**src/rtl/sound_arbiter.sv**
```systemverilog
// rtl/sound_arbiter.sv - shares the single note player among N_REQ requesters.
// Define SOUND_ARB_RR_EN for round-robin selection; otherwise lowest index wins.
module sound_arbiter #(
    parameter int N_REQ   = 3,
    parameter int OCT_W   = 3,
    parameter int NOTE_W  = 3,
    parameter int LEN_W   = 3,
    parameter int TIMEOUT = 200_000_000,
    parameter int TO_W    = 28
) (
    input  logic                      clk,
    input  logic                      rst,
    input  logic [N_REQ-1:0]          req,
    input  logic [N_REQ*OCT_W-1:0]    req_octave,
    input  logic [N_REQ*NOTE_W-1:0]   req_note,
    input  logic [N_REQ*LEN_W-1:0]    req_length,
    input  logic                      snd_over,
    output logic [N_REQ-1:0]          grant,
    output logic [N_REQ-1:0]          done,
    output logic                      abort,
    output logic                      snd_start,
    output logic [OCT_W-1:0]          snd_octave,
    output logic [NOTE_W-1:0]         snd_note,
    output logic [LEN_W-1:0]          snd_length,
    output logic                      busy
);

    localparam int IDX_W = (N_REQ > 1) ? $clog2(N_REQ) : 1;
    localparam logic [TO_W-1:0] WD_LAST = TO_W'(TIMEOUT - 1);

    typedef enum logic [2:0] {
        S_IDLE,
        S_LAUNCH,
        S_WAIT_ACK,
        S_PLAY,
        S_FINISH
    } state_t;

    state_t              state_q, state_d;
    logic [N_REQ-1:0]    grant_q, grant_d;
    logic [OCT_W-1:0]    oct_q, oct_d;
    logic [NOTE_W-1:0]   note_q, note_d;
    logic [LEN_W-1:0]    len_q, len_d;
    logic [TO_W-1:0]     wd_q, wd_d, wd_inc;
    logic                abort_q, abort_d;
    logic [IDX_W-1:0]    win_idx;
    logic                expired;

`ifdef SOUND_ARB_RR_EN
    logic [IDX_W-1:0] ptr_q, ptr_d;
    logic [IDX_W-1:0] own_idx;

    // Scan from ptr_q upward with wrap; descending loop lets the nearest hit win.
    always_comb begin
        int               idx;
        logic [IDX_W-1:0] sel;
        idx     = 0;
        sel     = '0;
        win_idx = '0;
        for (int i = N_REQ - 1; i >= 0; i--) begin
            idx = int'(ptr_q) + i;
            if (idx >= N_REQ) idx = idx - N_REQ;
            sel = IDX_W'(idx);
            if (req[sel]) win_idx = sel;
        end
    end

    always_comb begin
        own_idx = '0;
        for (int i = 0; i < N_REQ; i++) begin
            if (grant_q[i]) own_idx = IDX_W'(i);
        end
    end

    always_comb begin
        ptr_d = ptr_q;
        if (state_q == S_FINISH) begin
            ptr_d = (own_idx == IDX_W'(N_REQ - 1)) ? '0 : own_idx + IDX_W'(1);
        end
    end

    always_ff @(posedge clk or posedge rst) begin
        if (rst) ptr_q <= '0;
        else     ptr_q <= ptr_d;
    end
`else
    always_comb begin
        win_idx = '0;
        for (int i = N_REQ - 1; i >= 0; i--) begin
            if (req[i]) win_idx = IDX_W'(i);
        end
    end
`endif

    assign wd_inc  = (wd_q == '1) ? wd_q : wd_q + TO_W'(1);
    assign expired = (wd_q >= WD_LAST);

    always_comb begin
        state_d = state_q;
        grant_d = grant_q;
        oct_d   = oct_q;
        note_d  = note_q;
        len_d   = len_q;
        wd_d    = wd_q;
        abort_d = abort_q;
        case (state_q)
            S_IDLE: begin
                if (|req) begin
                    grant_d = N_REQ'(1) << win_idx;
                    for (int i = 0; i < N_REQ; i++) begin
                        if (win_idx == IDX_W'(i)) begin
                            oct_d  = req_octave[i*OCT_W +: OCT_W];
                            note_d = req_note[i*NOTE_W +: NOTE_W];
                            len_d  = req_length[i*LEN_W +: LEN_W];
                        end
                    end
                    wd_d    = '0;
                    abort_d = 1'b0;
                    state_d = S_LAUNCH;
                end
            end
            S_LAUNCH: state_d = S_WAIT_ACK;
            // An over already low here (player busy elsewhere) counts as the ack.
            S_WAIT_ACK: begin
                wd_d = wd_inc;
                if (expired) begin
                    abort_d = 1'b1;
                    state_d = S_FINISH;
                end else if (!snd_over) begin
                    state_d = S_PLAY;
                end
            end
            S_PLAY: begin
                wd_d = wd_inc;
                if (expired) begin
                    abort_d = 1'b1;
                    state_d = S_FINISH;
                end else if (snd_over) begin
                    state_d = S_FINISH;
                end
            end
            S_FINISH: begin
                grant_d = '0;
                abort_d = 1'b0;
                state_d = S_IDLE;
            end
            default: state_d = S_IDLE;
        endcase
    end

    always_ff @(posedge clk or posedge rst) begin
        if (rst) begin
            state_q <= S_IDLE;
            grant_q <= '0;
            oct_q   <= '0;
            note_q  <= '0;
            len_q   <= '0;
            wd_q    <= '0;
            abort_q <= 1'b0;
        end else begin
            state_q <= state_d;
            grant_q <= grant_d;
            oct_q   <= oct_d;
            note_q  <= note_d;
            len_q   <= len_d;
            wd_q    <= wd_d;
            abort_q <= abort_d;
        end
    end

    // snd_* keep the last note after FINISH so Light can keep showing it.
    assign grant      = grant_q;
    assign snd_octave = oct_q;
    assign snd_note   = note_q;
    assign snd_length = len_q;
    assign busy       = (state_q != S_IDLE);
    assign snd_start  = (state_q == S_LAUNCH);
    assign done       = (state_q == S_FINISH) ? grant_q : '0;
    assign abort      = (state_q == S_FINISH) && abort_q;

endmodule

```
**config.mk**
```make
export PLATFORM = ihp-sg13g2
export DESIGN_NAME = sound_arbiter
export DESIGN_NICKNAME = d
export VERILOG_FILES = /design/src/rtl/sound_arbiter.sv
export SDC_FILE = /design/constraint.sdc
export NUM_CORES = 1
export LEC_CHECK = 0
export ABC_AREA = 1
export ABC_CLOCK_PERIOD_IN_PS = 2400
export BUFFER_PORTS_ARGS = -buffer_cell sg13g2_buf_2
export CAP_MARGIN = 20
export CORE_ASPECT_RATIO = 0.8
export CORE_MARGIN = 22
export CORE_UTILIZATION = 56
export DETAILED_ROUTE_END_ITERATION = 16
export GPL_TIMING_DRIVEN = 0
export PLACE_DENSITY = 0.81
export SYNTH_ARGS = -nofsm -noshare
export SYNTH_HDL_FRONTEND = slang
export SYNTH_SLANG_ARGS = --single-unit
```
**constraint.sdc**
```tcl
create_clock -name clk -period 2.4 [get_ports clk]
set_input_delay 0.12 -clock clk [delete_from_list [all_inputs] [get_ports clk]]
set_output_delay 0.12 -clock clk [all_outputs]
set_load 0.01 [all_outputs]
```
**ihp-sg13g2_excerpts/config.mk**
```make
# From ihp-sg13g2/config.mk (excerpt)
# A value set with ?= is a default, which the design's own settings replace.
export DONT_USE_CELLS += \
sg13g2_lgcp_1 \
sg13g2_sighold \
sg13g2_slgcp_1 \
sg13g2_dfrbp_2
export MIN_ROUTING_LAYER    ?= Metal2
export MAX_ROUTING_LAYER    ?= Metal5
```
**ihp-sg13g2_excerpts/tech.lef**
```lef
# From ihp-sg13g2/lef/sg13g2_tech.lef (excerpt)
LAYER Metal1
  TYPE ROUTING ;
  DIRECTION HORIZONTAL ;
  PITCH 0.42 ;
  WIDTH 0.16 ;
END Metal1
LAYER Metal2
  TYPE ROUTING ;
  DIRECTION VERTICAL ;
  PITCH 0.48 ;
  WIDTH 0.20 ;
END Metal2
LAYER Metal3
  TYPE ROUTING ;
  DIRECTION HORIZONTAL ;
  PITCH 0.42 ;
  WIDTH 0.20 ;
END Metal3
LAYER Metal4
  TYPE ROUTING ;
  DIRECTION VERTICAL ;
  PITCH 0.48 ;
  WIDTH 0.20 ;
END Metal4
LAYER Metal5
  TYPE ROUTING ;
  DIRECTION HORIZONTAL ;
  PITCH 0.42 ;
  WIDTH 0.20 ;
END Metal5
# From ihp-sg13g2/lef/sg13g2_stdcell.lef (excerpt)
SITE CoreSite
  CLASS CORE ;
  SIZE 0.48 BY 3.78 ;
END CoreSite
```
**ihp-sg13g2_excerpts/setRC.tcl**
```tcl
# From ihp-sg13g2/setRC.tcl (excerpt)
# kohm/um and pF/um, for estimates until the routed wires are extracted.
set_layer_rc -layer Metal2 -resistance 2.53519E-03 -capacitance 1.69121E-04
set_layer_rc -layer Metal3 -resistance 1.54329E-03 -capacitance 1.82832E-04
set_layer_rc -layer Metal4 -resistance 6.31424E-04 -capacitance 1.66454E-04
set_layer_rc -layer Metal5 -resistance 6.84051E-04 -capacitance 8.57431E-05
set_wire_rc -signal -resistance 2.07259E-03 -capacitance 1.73072E-04
set_wire_rc -clock -resistance 2.48603E-03 -capacitance 1.44812E-04
```
**ihp-sg13g2_excerpts/cells.lib**
```liberty
/* Excerpt of the cell library that the flow read, with its values unchanged. Cells: for some kinds
   of gate, the type with the most instances after synthesis (run 1). Some cells of the worst setup
   path after synthesis (run 1) are included. Delay tables are given for some arcs of that path.
   Further tables are examples, with their first few index points only. Everything else is left out.
   */
/* ihp-sg13g2/lib/sg13g2_stdcell_typ_1p20V_25C.lib */
library (sg13g2_stdcell_typ_1p20V_25C) {
  delay_model : table_lookup;
  capacitive_load_unit (1,pf);
  leakage_power_unit : "1pW";
  time_unit : "1ns";
  voltage_unit : "1V";
  input_threshold_pct_fall : 50;
  input_threshold_pct_rise : 50;
  nom_temperature : 25;
  nom_voltage : 1.2;
  output_threshold_pct_fall : 50;
  output_threshold_pct_rise : 50;
  slew_lower_threshold_pct_fall : 20;
  slew_lower_threshold_pct_rise : 20;
  slew_upper_threshold_pct_fall : 80;
  slew_upper_threshold_pct_rise : 80;
  operating_conditions (sg13g2_stdcell_typ_1p20V_25C) {
    process : 1;
    temperature : 25;
    voltage : 1.2;
  }
  lu_table_template (TIMING_DELAY_7x7ds1) {
    variable_1 : input_net_transition;
    variable_2 : total_output_net_capacitance;
  }
  power_lut_template (passive_POWER_7x1ds1) {
    variable_1 : input_transition_time;
  }
  cell (sg13g2_a21oi_1) {
    area : 9.072;
    cell_leakage_power : 114.477;
    pin (Y) {
      direction : "output";
      function : "!((A1*A2)+B1)";
    }
    pin (A1) {
      direction : "input";
      capacitance : 0.00301392;
    }
    pin (A2) {
      direction : "input";
      capacitance : 0.00304949;
    }
    pin (B1) {
      direction : "input";
      capacitance : 0.00287829;
    }
  }
  cell (sg13g2_buf_8) {
    area : 23.5872;
    pin (X) {
      direction : "output";
      function : "A";
      timing () {
        related_pin : "A";
        timing_sense : positive_unate;
        timing_type : combinational;
        cell_fall (TIMING_DELAY_7x7ds1) {
          index_1 ("0.0186, 0.0966, 0.174, 0.3294, 0.6408, 1.263, 2.5074");
          index_2 ("0.001, 0.1872, 0.312, 0.5184, 0.864, 1.44, 2.4");
          values ( \
            "0.0630408, 0.128584, 0.164302, 0.222447, 0.319423, 0.480942, 0.749679", \
            "0.100198, 0.166951, 0.202729, 0.260967, 0.357986, 0.519298, 0.787991", \
            "0.124937, 0.193854, 0.229647, 0.287936, 0.384826, 0.546217, 0.814808", \
            "0.160674, 0.234479, 0.270332, 0.328381, 0.425315, 0.58644, 0.855168", \
            "0.209615, 0.292884, 0.329405, 0.386781, 0.483137, 0.643491, 0.912004", \
            "0.270826, 0.368124, 0.405768, 0.465241, 0.5607, 0.720198, 0.98756", \
            "0.347584, 0.465706, 0.509064, 0.569767, 0.666411, 0.82741, 1.09411" \
          );
        }
      }
    }
    pin (A) {
      direction : "input";
      capacitance : 0.00856578;
    }
  }
  cell (sg13g2_dfrbpq_1) {
    area : 48.9888;
    cell_leakage_power : 510.516;
    pin (Q) {
      direction : "output";
      function : "IQ";
    }
    pin (CLK) {
      direction : "input";
      capacitance : 0.00276968;
      internal_power () {
        rise_power (passive_POWER_7x1ds1) {
          index_1 ("0.0186, 0.0966");
          values ( \
            "0.0110468, 0.0106605" \
          );
        }
      }
    }
    pin (D) {
      direction : "input";
      capacitance : 0.00141962;
    }
    pin (RESET_B) {
      direction : "input";
      capacitance : 0.00508666;
    }
    ff (IQ,IQN) {
      clear : "RESET_B'";
      clocked_on : "CLK";
      next_state : "D";
    }
  }
  cell (sg13g2_nand2_1) {
    area : 7.2576;
    cell_leakage_power : 81.2456;
    pin (Y) {
      direction : "output";
      function : "!(A*B)";
      timing () {
        related_pin : "A";
        timing_sense : negative_unate;
        timing_type : combinational;
        cell_fall (TIMING_DELAY_7x7ds1) {
          index_1 ("0.0186, 0.0966, 0.174, 0.3294, 0.6408, 1.263, 2.5074");
          index_2 ("0.001, 0.0234, 0.039, 0.0648, 0.108, 0.18, 0.3");
          values ( \
            "0.0301493, 0.124142, 0.187883, 0.29313, 0.469409, 0.762919, 1.25192", \
            "0.0529312, 0.165599, 0.230177, 0.335584, 0.511926, 0.805905, 1.2946", \
            "0.0657727, 0.201198, 0.27019, 0.377409, 0.55381, 0.84744, 1.33675", \
            "0.083334, 0.257155, 0.338092, 0.455491, 0.636576, 0.930417, 1.41947", \
            "0.108238, 0.339725, 0.442995, 0.58445, 0.789091, 1.09727, 1.58804", \
            "0.142924, 0.458353, 0.594399, 0.778627, 1.03151, 1.38982, 1.91688", \
            "0.191579, 0.617376, 0.80621, 1.05328, 1.38733, 1.84044, 2.47157" \
          );
        }
      }
    }
    pin (A) {
      direction : "input";
      capacitance : 0.00288593;
    }
    pin (B) {
      direction : "input";
      capacitance : 0.00297812;
    }
  }
  cell (sg13g2_o21ai_1) {
    area : 9.072;
    cell_leakage_power : 126.64;
    pin (Y) {
      direction : "output";
      function : "!((A1+A2)*B1)";
    }
    pin (A1) {
      direction : "input";
      capacitance : 0.00337155;
    }
    pin (A2) {
      direction : "input";
      capacitance : 0.0033406;
    }
    pin (B1) {
      direction : "input";
      capacitance : 0.00320963;
    }
  }
}
```
# == Yosys cells after proc, flatten, opt, wreduce, memory -nomap -nowiden ==
# Index checks and enable logic that the tools add are counted.
# totals
register_bits,44
input_bits,33
word_cells,64
# classes
add_sub_neg,1
magnitude_cmp,1
n_eq_ne,12
shifts,1
n_mux,27
reduce_logical,15
# op_table
cell,n
$mux 28,2
$pmux 28 s2,1
$mux 3,16
$add 28x1->28 const B,1
$eq 28x28->1 const B,1
$ge 28x28->1 const B,1
$pmux 3 s4,1
$reduce_and 3->1,4
$reduce_bool 3->1,3
$eq 3x2->1 const B,2
$mux 2,3
$ne 3x3->1 const B,2
$pmux 3 s2,1
$ne 2x2->1 const B,2
$reduce_bool 2->1,2
$eq 3x1->1 const B,1
$eq 3x3->1 const B,1
$logic_not 3->1,1
$pmux 1 s3,1
$reduce_or 3->1,1
$shl 1x2->3 const A,1
$eq 2x1->1 const B,1
$eq 2x2->1 const B,1
$logic_not 2->1,1
other kinds (5),6

# == Longest topological paths before layout ==
# Gate-level depths: netlist (run 1).
# logic_depth
ltp_word,7
mapped_depth,17

# == Worst setup path before layout (run 1) ==
# OpenSTA, ideal clock, no wires.
# synth_path
path_type,reg-to-reg
from,register wd_q[0]
to,register wd_q[24]
setup_ns,0.119
t_arrival_ns,1.805
path_slack_ns,0.476
path_stages_with_launch,18
path_buffers,2
synth_period_minus_slack_ns,1.924
cell_sequence,dfrbpq_1 nand2_2 nor3_2 nand4_1 nor3_2 nand4_1 nor3_2 nand3_1 nor2_2 nand2_2 nor2_1 nand2_1 nand2_2 buf_8 inv_4 buf_8 nand2_1 nand2_1
# synth_via
elab_chain_cells,3
elab_cells_between_ends,6
cone_classes,1 x add/sub; 2 x eq/ne; 2 x mux; 1 x reduce/logical
# synth_lines
item,line,text
"start, declared",44,"logic [TO_W-1:0] wd_q, wd_d, wd_inc;"
"start signal, assigned",166,wd_q <= wd_d;
$add 28x1->28 / $eq 28x28->1 (equally long branches),95,assign wd_inc = (wd_q == '1) ? wd_q : wd_q + TO_W'(1);
$mux 28 / $ne 2x2->1 (equally long branches),n/a,
$pmux 28 s2 / $reduce_and 3->1 (equally long branches),n/a,
# Several ways; a longest one is shown, not always the timed one. The select of a mux whose other input is x is not followed.
# A chain may end at the register's enable or synchronous reset.

# == Final worst setup path (run 1) ==
# layout_path
from,register wd_q[1]
to,register wd_q[4]
# Same word-level chain as after synthesis.

# == Use of the excerpt's cells after synthesis (run 1) ==
# synth_cells_by_type
cell_type,n,area_um2
nand2_1,90,653.2
dfrbpq_1,44,2155.5
o21ai_1,44,399.2
a21oi_1,36,326.6
buf_8,6,141.5
types not in the excerpt (18),124,1034.2
total,344,4710.2

# == Slew, load and delay along the worst setup path after synthesis (run 1) ==
# OpenSTA, ideal clock, no wires.
# synth_path_start
path_type,reg-to-reg
launch_clk_at_ns,0.0000
# synth_path_arcs
cell_type,arc,edge_in_out,input_slew_ns,output_load_pF,arc_delay_ns
dfrbpq_1,CLK to Q,rise to rise,0.0000,0.0165,0.1924
nand2_2,A to Y,rise to fall,0.0766,0.0112,0.0690
nor3_2,C to Y,fall to rise,0.0547,0.0124,0.1092
nand4_1,A to Y,rise to fall,0.1170,0.0137,0.1956
nor3_2,C to Y,fall to rise,0.1908,0.0059,0.1109
nand4_1,A to Y,rise to fall,0.0987,0.0136,0.1890
nor3_2,C to Y,fall to rise,0.1881,0.0154,0.1590
nand3_1,A to Y,rise to fall,0.1522,0.0168,0.1952
nor2_2,B to Y,fall to rise,0.1741,0.0122,0.1119
nand2_2,A to Y,rise to fall,0.0932,0.0058,0.0605
nor2_1,B to Y,fall to rise,0.0435,0.0029,0.0545
nand2_1,A to Y,rise to fall,0.0497,0.0055,0.0596
nand2_2,A to Y,fall to rise,0.0487,0.0087,0.0403
buf_8,A to X,rise to rise,0.0376,0.0580,0.0875
inv_4,A to Y,rise to fall,0.0426,0.0113,0.0283
buf_8,A to X,fall to fall,0.0190,0.0287,0.0730
nand2_1,B to Y,fall to rise,0.0263,0.0029,0.0346
nand2_1,A to Y,rise to fall,0.0268,0.0014,0.0344
# synth_capture
t_arrival_ns,1.8049
t_required_ns,2.2812
path_slack_ns,0.4763

==> summary.md, run 1 <==
| Metric | Value |
|---|---|
| Total grt overflow | 0 |
| Placed cell count | 417 |
| Initial antenna violation count | 0 |
| Max-fanout violation count | 0 |
| # fillers | 446 |
| Fin Setup TNS | 0 ns |
| Gr usage total | 7.38% |
| Synthesized Nets | 377 |
| Clock power share | 12.0% |
| CTS tree | done |
| Clock latency on the worst-skew pair | 0.23 ns |
| Maximum VDD drop | 5.28 mV |
| Die Y-Extent | 126 µm |
| Tmin final | 2.26 ns |
| Core Box Area | 8120 µm² |
| Number of synthesis warnings | 1 |
| Worst-margin pin slew | 0.574 ns |
| Status | finished clean |
| Max_cap viols | 0 |
| Pwr dens | 459 nW/µm² |
| Input/output buffers | 50 |
| Initial core utilization | 58.0% |
| H-tree depth | 3 |
| Via density | 5.88 |
| Vias in the first global route | 2,504 |
| Synthesized area | 4710 µm² |
| Count of different cell masters after synthesis | 23 |
| Vias | 2,570 |
| Worst Hold Class | input port to flip-flop |
| Top cell type's share of synthesized area | 45.8% |
| Crit path max fanout | 8 |
| Unrepaired setup endpoints after global routing | false |
| Clock buffer count from CTS | 9 |
| Post-route clock period utilization | 94.4% |
| Most frequent cell after synthesis | nand2_1 |
| Hold Buf Count CTS | 0 |
| Syn Area/Cell | 13.7 µm² |
| Die width | 147 µm |
| Arrival time worst endpoint | 2.36 ns |
| Antenna viol nets, final | 0 |
| Clock Path Buffers | 2 |
| Gpl congestion | 0.498 |
| Post-Synthesis Cells | 344 |
| Leak pwr | 182 nW |
| Setup crit end kind | flip-flop |
| DR iter-0 viols | 122 |
| Row count | 21 |
| Setup-failing EPs final | 0 |
| Commonest cells in the netlist | nand2_1 (90), dfrbpq_1 (44), o21ai_1 (44) |
| FF+latch count, synth | 44 |
| Cell area after layout | 5550 µm² |
| Root buf cell | buf_4 |
| Fin cells | 437 |
| HPWL Detailed | 7700 µm |
| Synth top area cells | dfrbpq_1 (46%), nand2_1 (14%), o21ai_1 (8.5%) |
| Worst clock skew | 0.0113 ns |
| I/O pin cnt | 51 |
| Die Area | 18,500 µm² |
| Fmax | 442 MHz |
| Normalized max-slew margin | 77.1% |
| WP data required | 2.50 ns |
| Predominant post-synthesis flop cell | dfrbpq_1 |
| WL final | 9800 µm |
| Pint | 1.77 mW |
| Antenna diodes | 0 |
| Seq pwr share | 50.4% |
| Min Hold Slack | 0.0995 ns |
| CP startpoint kind | flip-flop |
| Layout cell share with drive strength beyond 1 | 18.3% |
| First-pass GRT wire length | 15,400 µm |
| Largest net degree at the start of global routing | 9 |
| Drt drc | 0 |
| N_taps | 0 |
| Logic gate share of total power | 37.6% |
| CP Class | flip-flop to flip-flop |
| Sw Share | 30.3% |
| Layout Nets | 468 |
| Total clock sinks | 44 |
| Net Sw Power | 773 µW |
| Hold Fails Final Rpt | 0 |
| Pre-antenna DRT Iters | 4 |
| DP Area | 5330 µm² |
| Dominant cell type by area after synthesis | dfrbpq_1 |
| Seq/Total Area, Yosys | 45.8% |
| Routed WL per cell | 22.4 µm |
| Slew Viols, Final | 0 |
| Area Overhead vs Synth | 17.9% |
| Clk slew on worst S/H paths | 0.05 ns |
==> power groups by stage <==
stage	clock, mW	combinational (mW)	sequential (mW)
4_1_cts	0.310	0.942	1.28
3_5_place_dp	0	0.932	1.29
6_report	0.305	0.957	1.28
2_1_floorplan	0	0.584	1.30
5_1_grt	0.332	1.05	1.30
3_3_place_gp	0	0.846	1.29
==> path summary, 6_finish.rpt <==
| kind | startpoint | endpoint | slack (ns) | cells after the start |
|---|---|---|---|---|
| max in group asynchronous | rst | wd_q[18] | 1.76 | 4 |
| setup reg to reg | wd_q[1] | wd_q[4] | 0.14 | 18 |
| hold / removal | req_length[8] | snd_length[2] | 0.1 | 3 |
| hold reg to reg | snd_note[1] | snd_note[1] | 0.29 | 2 |
| min in group asynchronous | rst | snd_octave[2] | 0.31 | 3 |
| setup / recovery | wd_q[1] | wd_q[4] | 0.14 | 18 |
==> sequential cells by signal, summed over array words and instances, names as in the netlist <==
register / count
abort_q: 1
wd_q: 28
snd_note: 3
snd_length: 3
state_q: 3
grant: 3
snd_octave: 3
==> repair_timing <==
item,in CTS,in global routing
setup endpoints to repair,28,23
pin swaps,4,5
setup buffers,5,2
resized for setup,3,5
==> metal layers <==
layer | global-route usage [%] | wire [µm]
Metal2 | 19.2 | 5390
Metal5 | 0 | 32
Metal4 | 0.127 | 319
Metal3 | 11.3 | 4060
==> cell type report <==
| cell class | instances | area [µm²] | share of cell area, % |
|---|---|---|---|
| Timing Repair Buffer | 80 | 688 | 12.4 |
| Clock inverter | 4 | 21.8 | 0.392 |
| Inverter | 33 | 185 | 3.33 |
| Buffer | 13 | 192 | 3.46 |
| Multi-Input combinational cell | 254 | 2180 | 39.2 |
| Sequential cell | 44 | 2160 | 38.9 |
| Clock buffer | 9 | 131 | 2.35 |
==> stage by stage <==
| step | worst slack [ns] | total power [mW] | utilization [%] |
|---|---|---|---|
| 3_5_place_dp | -0.398 | 2.23 | 65.7 |
| 3_3_place_gp | 0.183 | 2.14 | 63.6 |
| 5_1_grt | 0.00491 | 2.68 | 68.4 |
| 4_1_cts | 0.00346 | 2.53 | 68.1 |
| 6_report | 0.135 | 2.55 | 68.4 |
| 2_1_floorplan | 0.476 | 1.88 | - |
==> cell families (layout without fill, tap and decap cells) <==
family          after synthesis  in the layout  synth area share (%)
simple gates                173            173                  30.5
compound gates               81             81                  15.7
buf+inv                      46            139                  8.01
flops                        44             44                  45.8
==> layout by cell type, fill, tap and decap left out, types with 3 or more instances in the layout <==
cell type	n
nor2_1	23
and2_1	3
a21oi_1	36
nor3_2	3
nor2b_1	4
buf_1	31
nand3_1	15
buf_2	55
nand4_1	4
buf_4	10
nand2_2	3
nand3b_1	7
buf_8	6
dfrbpq_1	43
nor3_1	14
inv_1	36
nand2_1	90
o21ai_1	44
==> worst max-delay path: stages, from the launching register on <==
cell and delay, ns:
dfrbpq_1 0.22, nand2_2 0.09, nor3_2 0.14, nand4_1 0.16
nor3_2 0.12, nand4_1 0.19, nor3_2 0.13, nand3_1 0.14
nor2_2 0.11, nand2_2 0.07, nor2_1 0.08, nand2_1 0.08
nand2_2 0.05, buf_8 0.07, buf_4 0.12, buf_8 0.09
buf_2 0.12, nand2_1 0.08, o21ai_1 0.05
Power figures use the tool's default switching activity.
==> run 2: changes to the inputs <==
- CORE_UTILIZATION: 56 -> 35
- PLACE_DENSITY: 0.81 -> unset
==> run 2 against run 1 <==
Register-to-register slack better by 0.07 ns. Wire length is 0.60% higher. Clock-buffer cell count stayed put. Sequential power hardly changed. Largest power group unchanged. Final area is 0.23% higher. Hold slack worse by 0.0088 ns. Clock skew is 0.0044 ns lower. Clock power is 2% higher. Core utilization is 26 points lower. Combinational power is 0.9% higher. Largest cell class unchanged. Global-route usage is 2.0 points lower. Critical endpoint unchanged. Via count is 2.6% lower.
==> summary.md, run 2 (synthesis gave the netlist of run 1 again) <==
| Metric | Value |
|---|---|
| Area Overhead vs Synth | 18.1% |
| Row count | 27 |
| WP data required | 2.50 ns |
| Worst Hold Path EP | snd_length[1] |
| HPWL Detailed | 7830 µm |
| R2R depth | 18 |
| R2r startpoint | wd_q[1] |
| Arrival time worst endpoint | 2.30 ns |
| DR iter-0 viols | 66 |
| Pint | 1.79 mW |
| First-pass GRT wire length | 15,900 µm |
| Clock power share | 12.2% |
| Unrepaired setup endpoints after global routing | false |
| Die Area | 25,700 µm² |
| Total clock sinks | 44 |
| Metal2 WL | 5370 µm |
| N_taps | 0 |
| Largest register FFs | 28 |
| Tmin final | 2.19 ns |
| Via density | 5.73 |
| Largest net degree at the start of global routing | 9 |
| Max-fanout violation count | 0 |
| Seq pwr share | 50.1% |
| Metal4 wire length | 196 µm |
| Commonest non-fill, non-tap cell in the layout | nand2_1 |
| Gr usage total | 5.43% |
| Initial core utilization | 35.6% |
| Reg2reg end | wd_q[4] |
| Status | finished clean |
| Most frequent cells in the layout | nand2_1 (90), buf_2 (53), o21ai_1 (44), dfrbpq_1 (42) |
| Largest Register | wd_q |
| Leak pwr | 501 nW |
| Antenna viol nets, final | 0 |
| Logic gate share of total power | 37.7% |
| CTS tree | done |
| Fin cells | 437 |
| Placed cell count | 417 |
| Drt drc | 0 |
| Routed WL per cell | 22.5 µm |
| Antenna diodes | 0 |
| Pwr dens | 461 nW/µm² |
| Setup crit end kind | flip-flop |
| Clock buffer count from CTS | 9 |
| Worst clock skew | 0.00695 ns |
| Final core occ | 42.1% |
| Worst Hold Class | input port to flip-flop |
| Layout cell share with drive strength beyond 1 | 18.5% |
| Max_cap viols | 0 |
| Crit path max fanout | 8 |
| Clk slew on worst S/H paths | 0.05 ns |
| Die width | 174 µm |
| I/O pin cnt | 51 |
| Vias in the first global route | 2,577 |
| Final Power | 2.56 mW |
| Pre-antenna DRT Iters | 4 |
| Post-route clock period utilization | 91.4% |
| Metal3 wire len | 4290 µm |
| Total grt overflow | 0 |
| Slew Viols, Final | 0 |
| Fin Setup TNS | 0 ns |
| Die Y-Extent | 148 µm |
| Worst-margin pin slew | 0.497 ns |
| Setup-failing EPs final | 0 |
| CP startpoint kind | flip-flop |
| Gpl congestion | 0.480 |
| Hold Buf Count CTS | 0 |
| Clock Path Buffers | 2 |
| Hold Fails Final Rpt | 0 |
| Reg2reg setup slack | 0.21 ns |
| Maximum VDD drop | 12.2 mV |
| Vias | 2,503 |
| Input/output buffers | 50 |
| Normalized max-slew margin | 80.2% |
| WHS Path Cells | 3 |
| CP Class | flip-flop to flip-flop |
| Worst hold path startpoint | req_length[7] |
| H-tree depth | 3 |
| Min Hold Slack | 0.0907 ns |
| Core Box Area | 13,200 µm² |
| Net Sw Power | 777 µW |
| Sw Share | 30.3% |
| Layout Nets | 468 |
| Clock latency on the worst-skew pair | 0.24 ns |
| Fmax | 456 MHz |
| Root buf cell | buf_4 |
| WL final | 9850 µm |
| Initial antenna violation count | 0 |
run 2: changes by cell type in the layout (fill, tap and decap cells not counted):
cell,change
dfrbpq_1,-1
dfrbpq_2,+1
buf_4,+2
buf_2,-2
run 2: what timing repair did:
action,4_1_cts,5_1_grt
resized for setup,1,10
endpoints found under the setup margin,28,23
pin swaps,4,7
setup buffers,4,3
endpoints found under the hold margin,0,0
run 2: power by group through the flow:
stage                     Sequential [mW]  Combinational [mW]  Clock [mW]
after floorplan                      1.30               0.584           0
after global placement               1.29               0.861           0
after detailed placement             1.30               0.939           0
after CTS                            1.28               0.944       0.321
after global routing                 1.30                1.08       0.347
final                                1.29               0.966       0.312
run 2: critical path, stage by stage (launching register included):
cell and delay [ns]:
dfrbpq_2 0.21, nand2_2 0.07, nor3_2 0.15, nand4_1 0.16, nor3_2 0.14, nand4_1 0.18, nor3_2 0.12, nand3_1 0.14
nor2_2 0.12, nand2_2 0.07, nor2_1 0.06, nand2_1 0.07, nand2_2 0.04, buf_8 0.07, buf_4 0.12, buf_8 0.09
buf_2 0.12, nand2_1 0.07, o21ai_1 0.05
run 2: metal layers:
metal   up-vias  GRT usage (%)  part of all wire [%]
Metal1     1349              -                     -
Metal2     1120           13.8                    54
Metal3       34           8.64                    44
Metal4        0              0                   2.0
Metal5        -              0                     0
run 2: worst max-delay path by stage:
stage	startpoint	end	slack [ns]	cells past startpoint
2_1_floorplan	wd_q[0]	wd_q[24]	0.48	17
6_report	wd_q[1]	wd_q[4]	0.21	18
5_1_grt	wd_q[1]	wd_q[4]	0.003	18
3_5_place_dp	wd_q[0]	wd_q[0]	-0.44	18
3_3_place_gp	wd_q[0]	wd_q[7]	0.10	17
4_1_cts	wd_q[1]	wd_q[0]	0.007	18
run 2: final cells by class:
type	count	area, µm²
inverter	33	185
sequential	44	2160
timing repair buffer	80	699
clock buffer	9	131
fill	843	7660
multi-input combinational	254	2180
clock inverter	4	21.8
buffer	13	192
run 2: per-stage QoR:
step / worst slack, ns / instance area [µm²]
2_1_floorplan: 0.476 / 4710
3_3_place_gp: 0.103 / 5160
3_5_place_dp: -0.437 / 5330
4_1_cts: 0.00724 / 5510
5_1_grt: 0.00314 / 5560
6_report: 0.206 / 5560
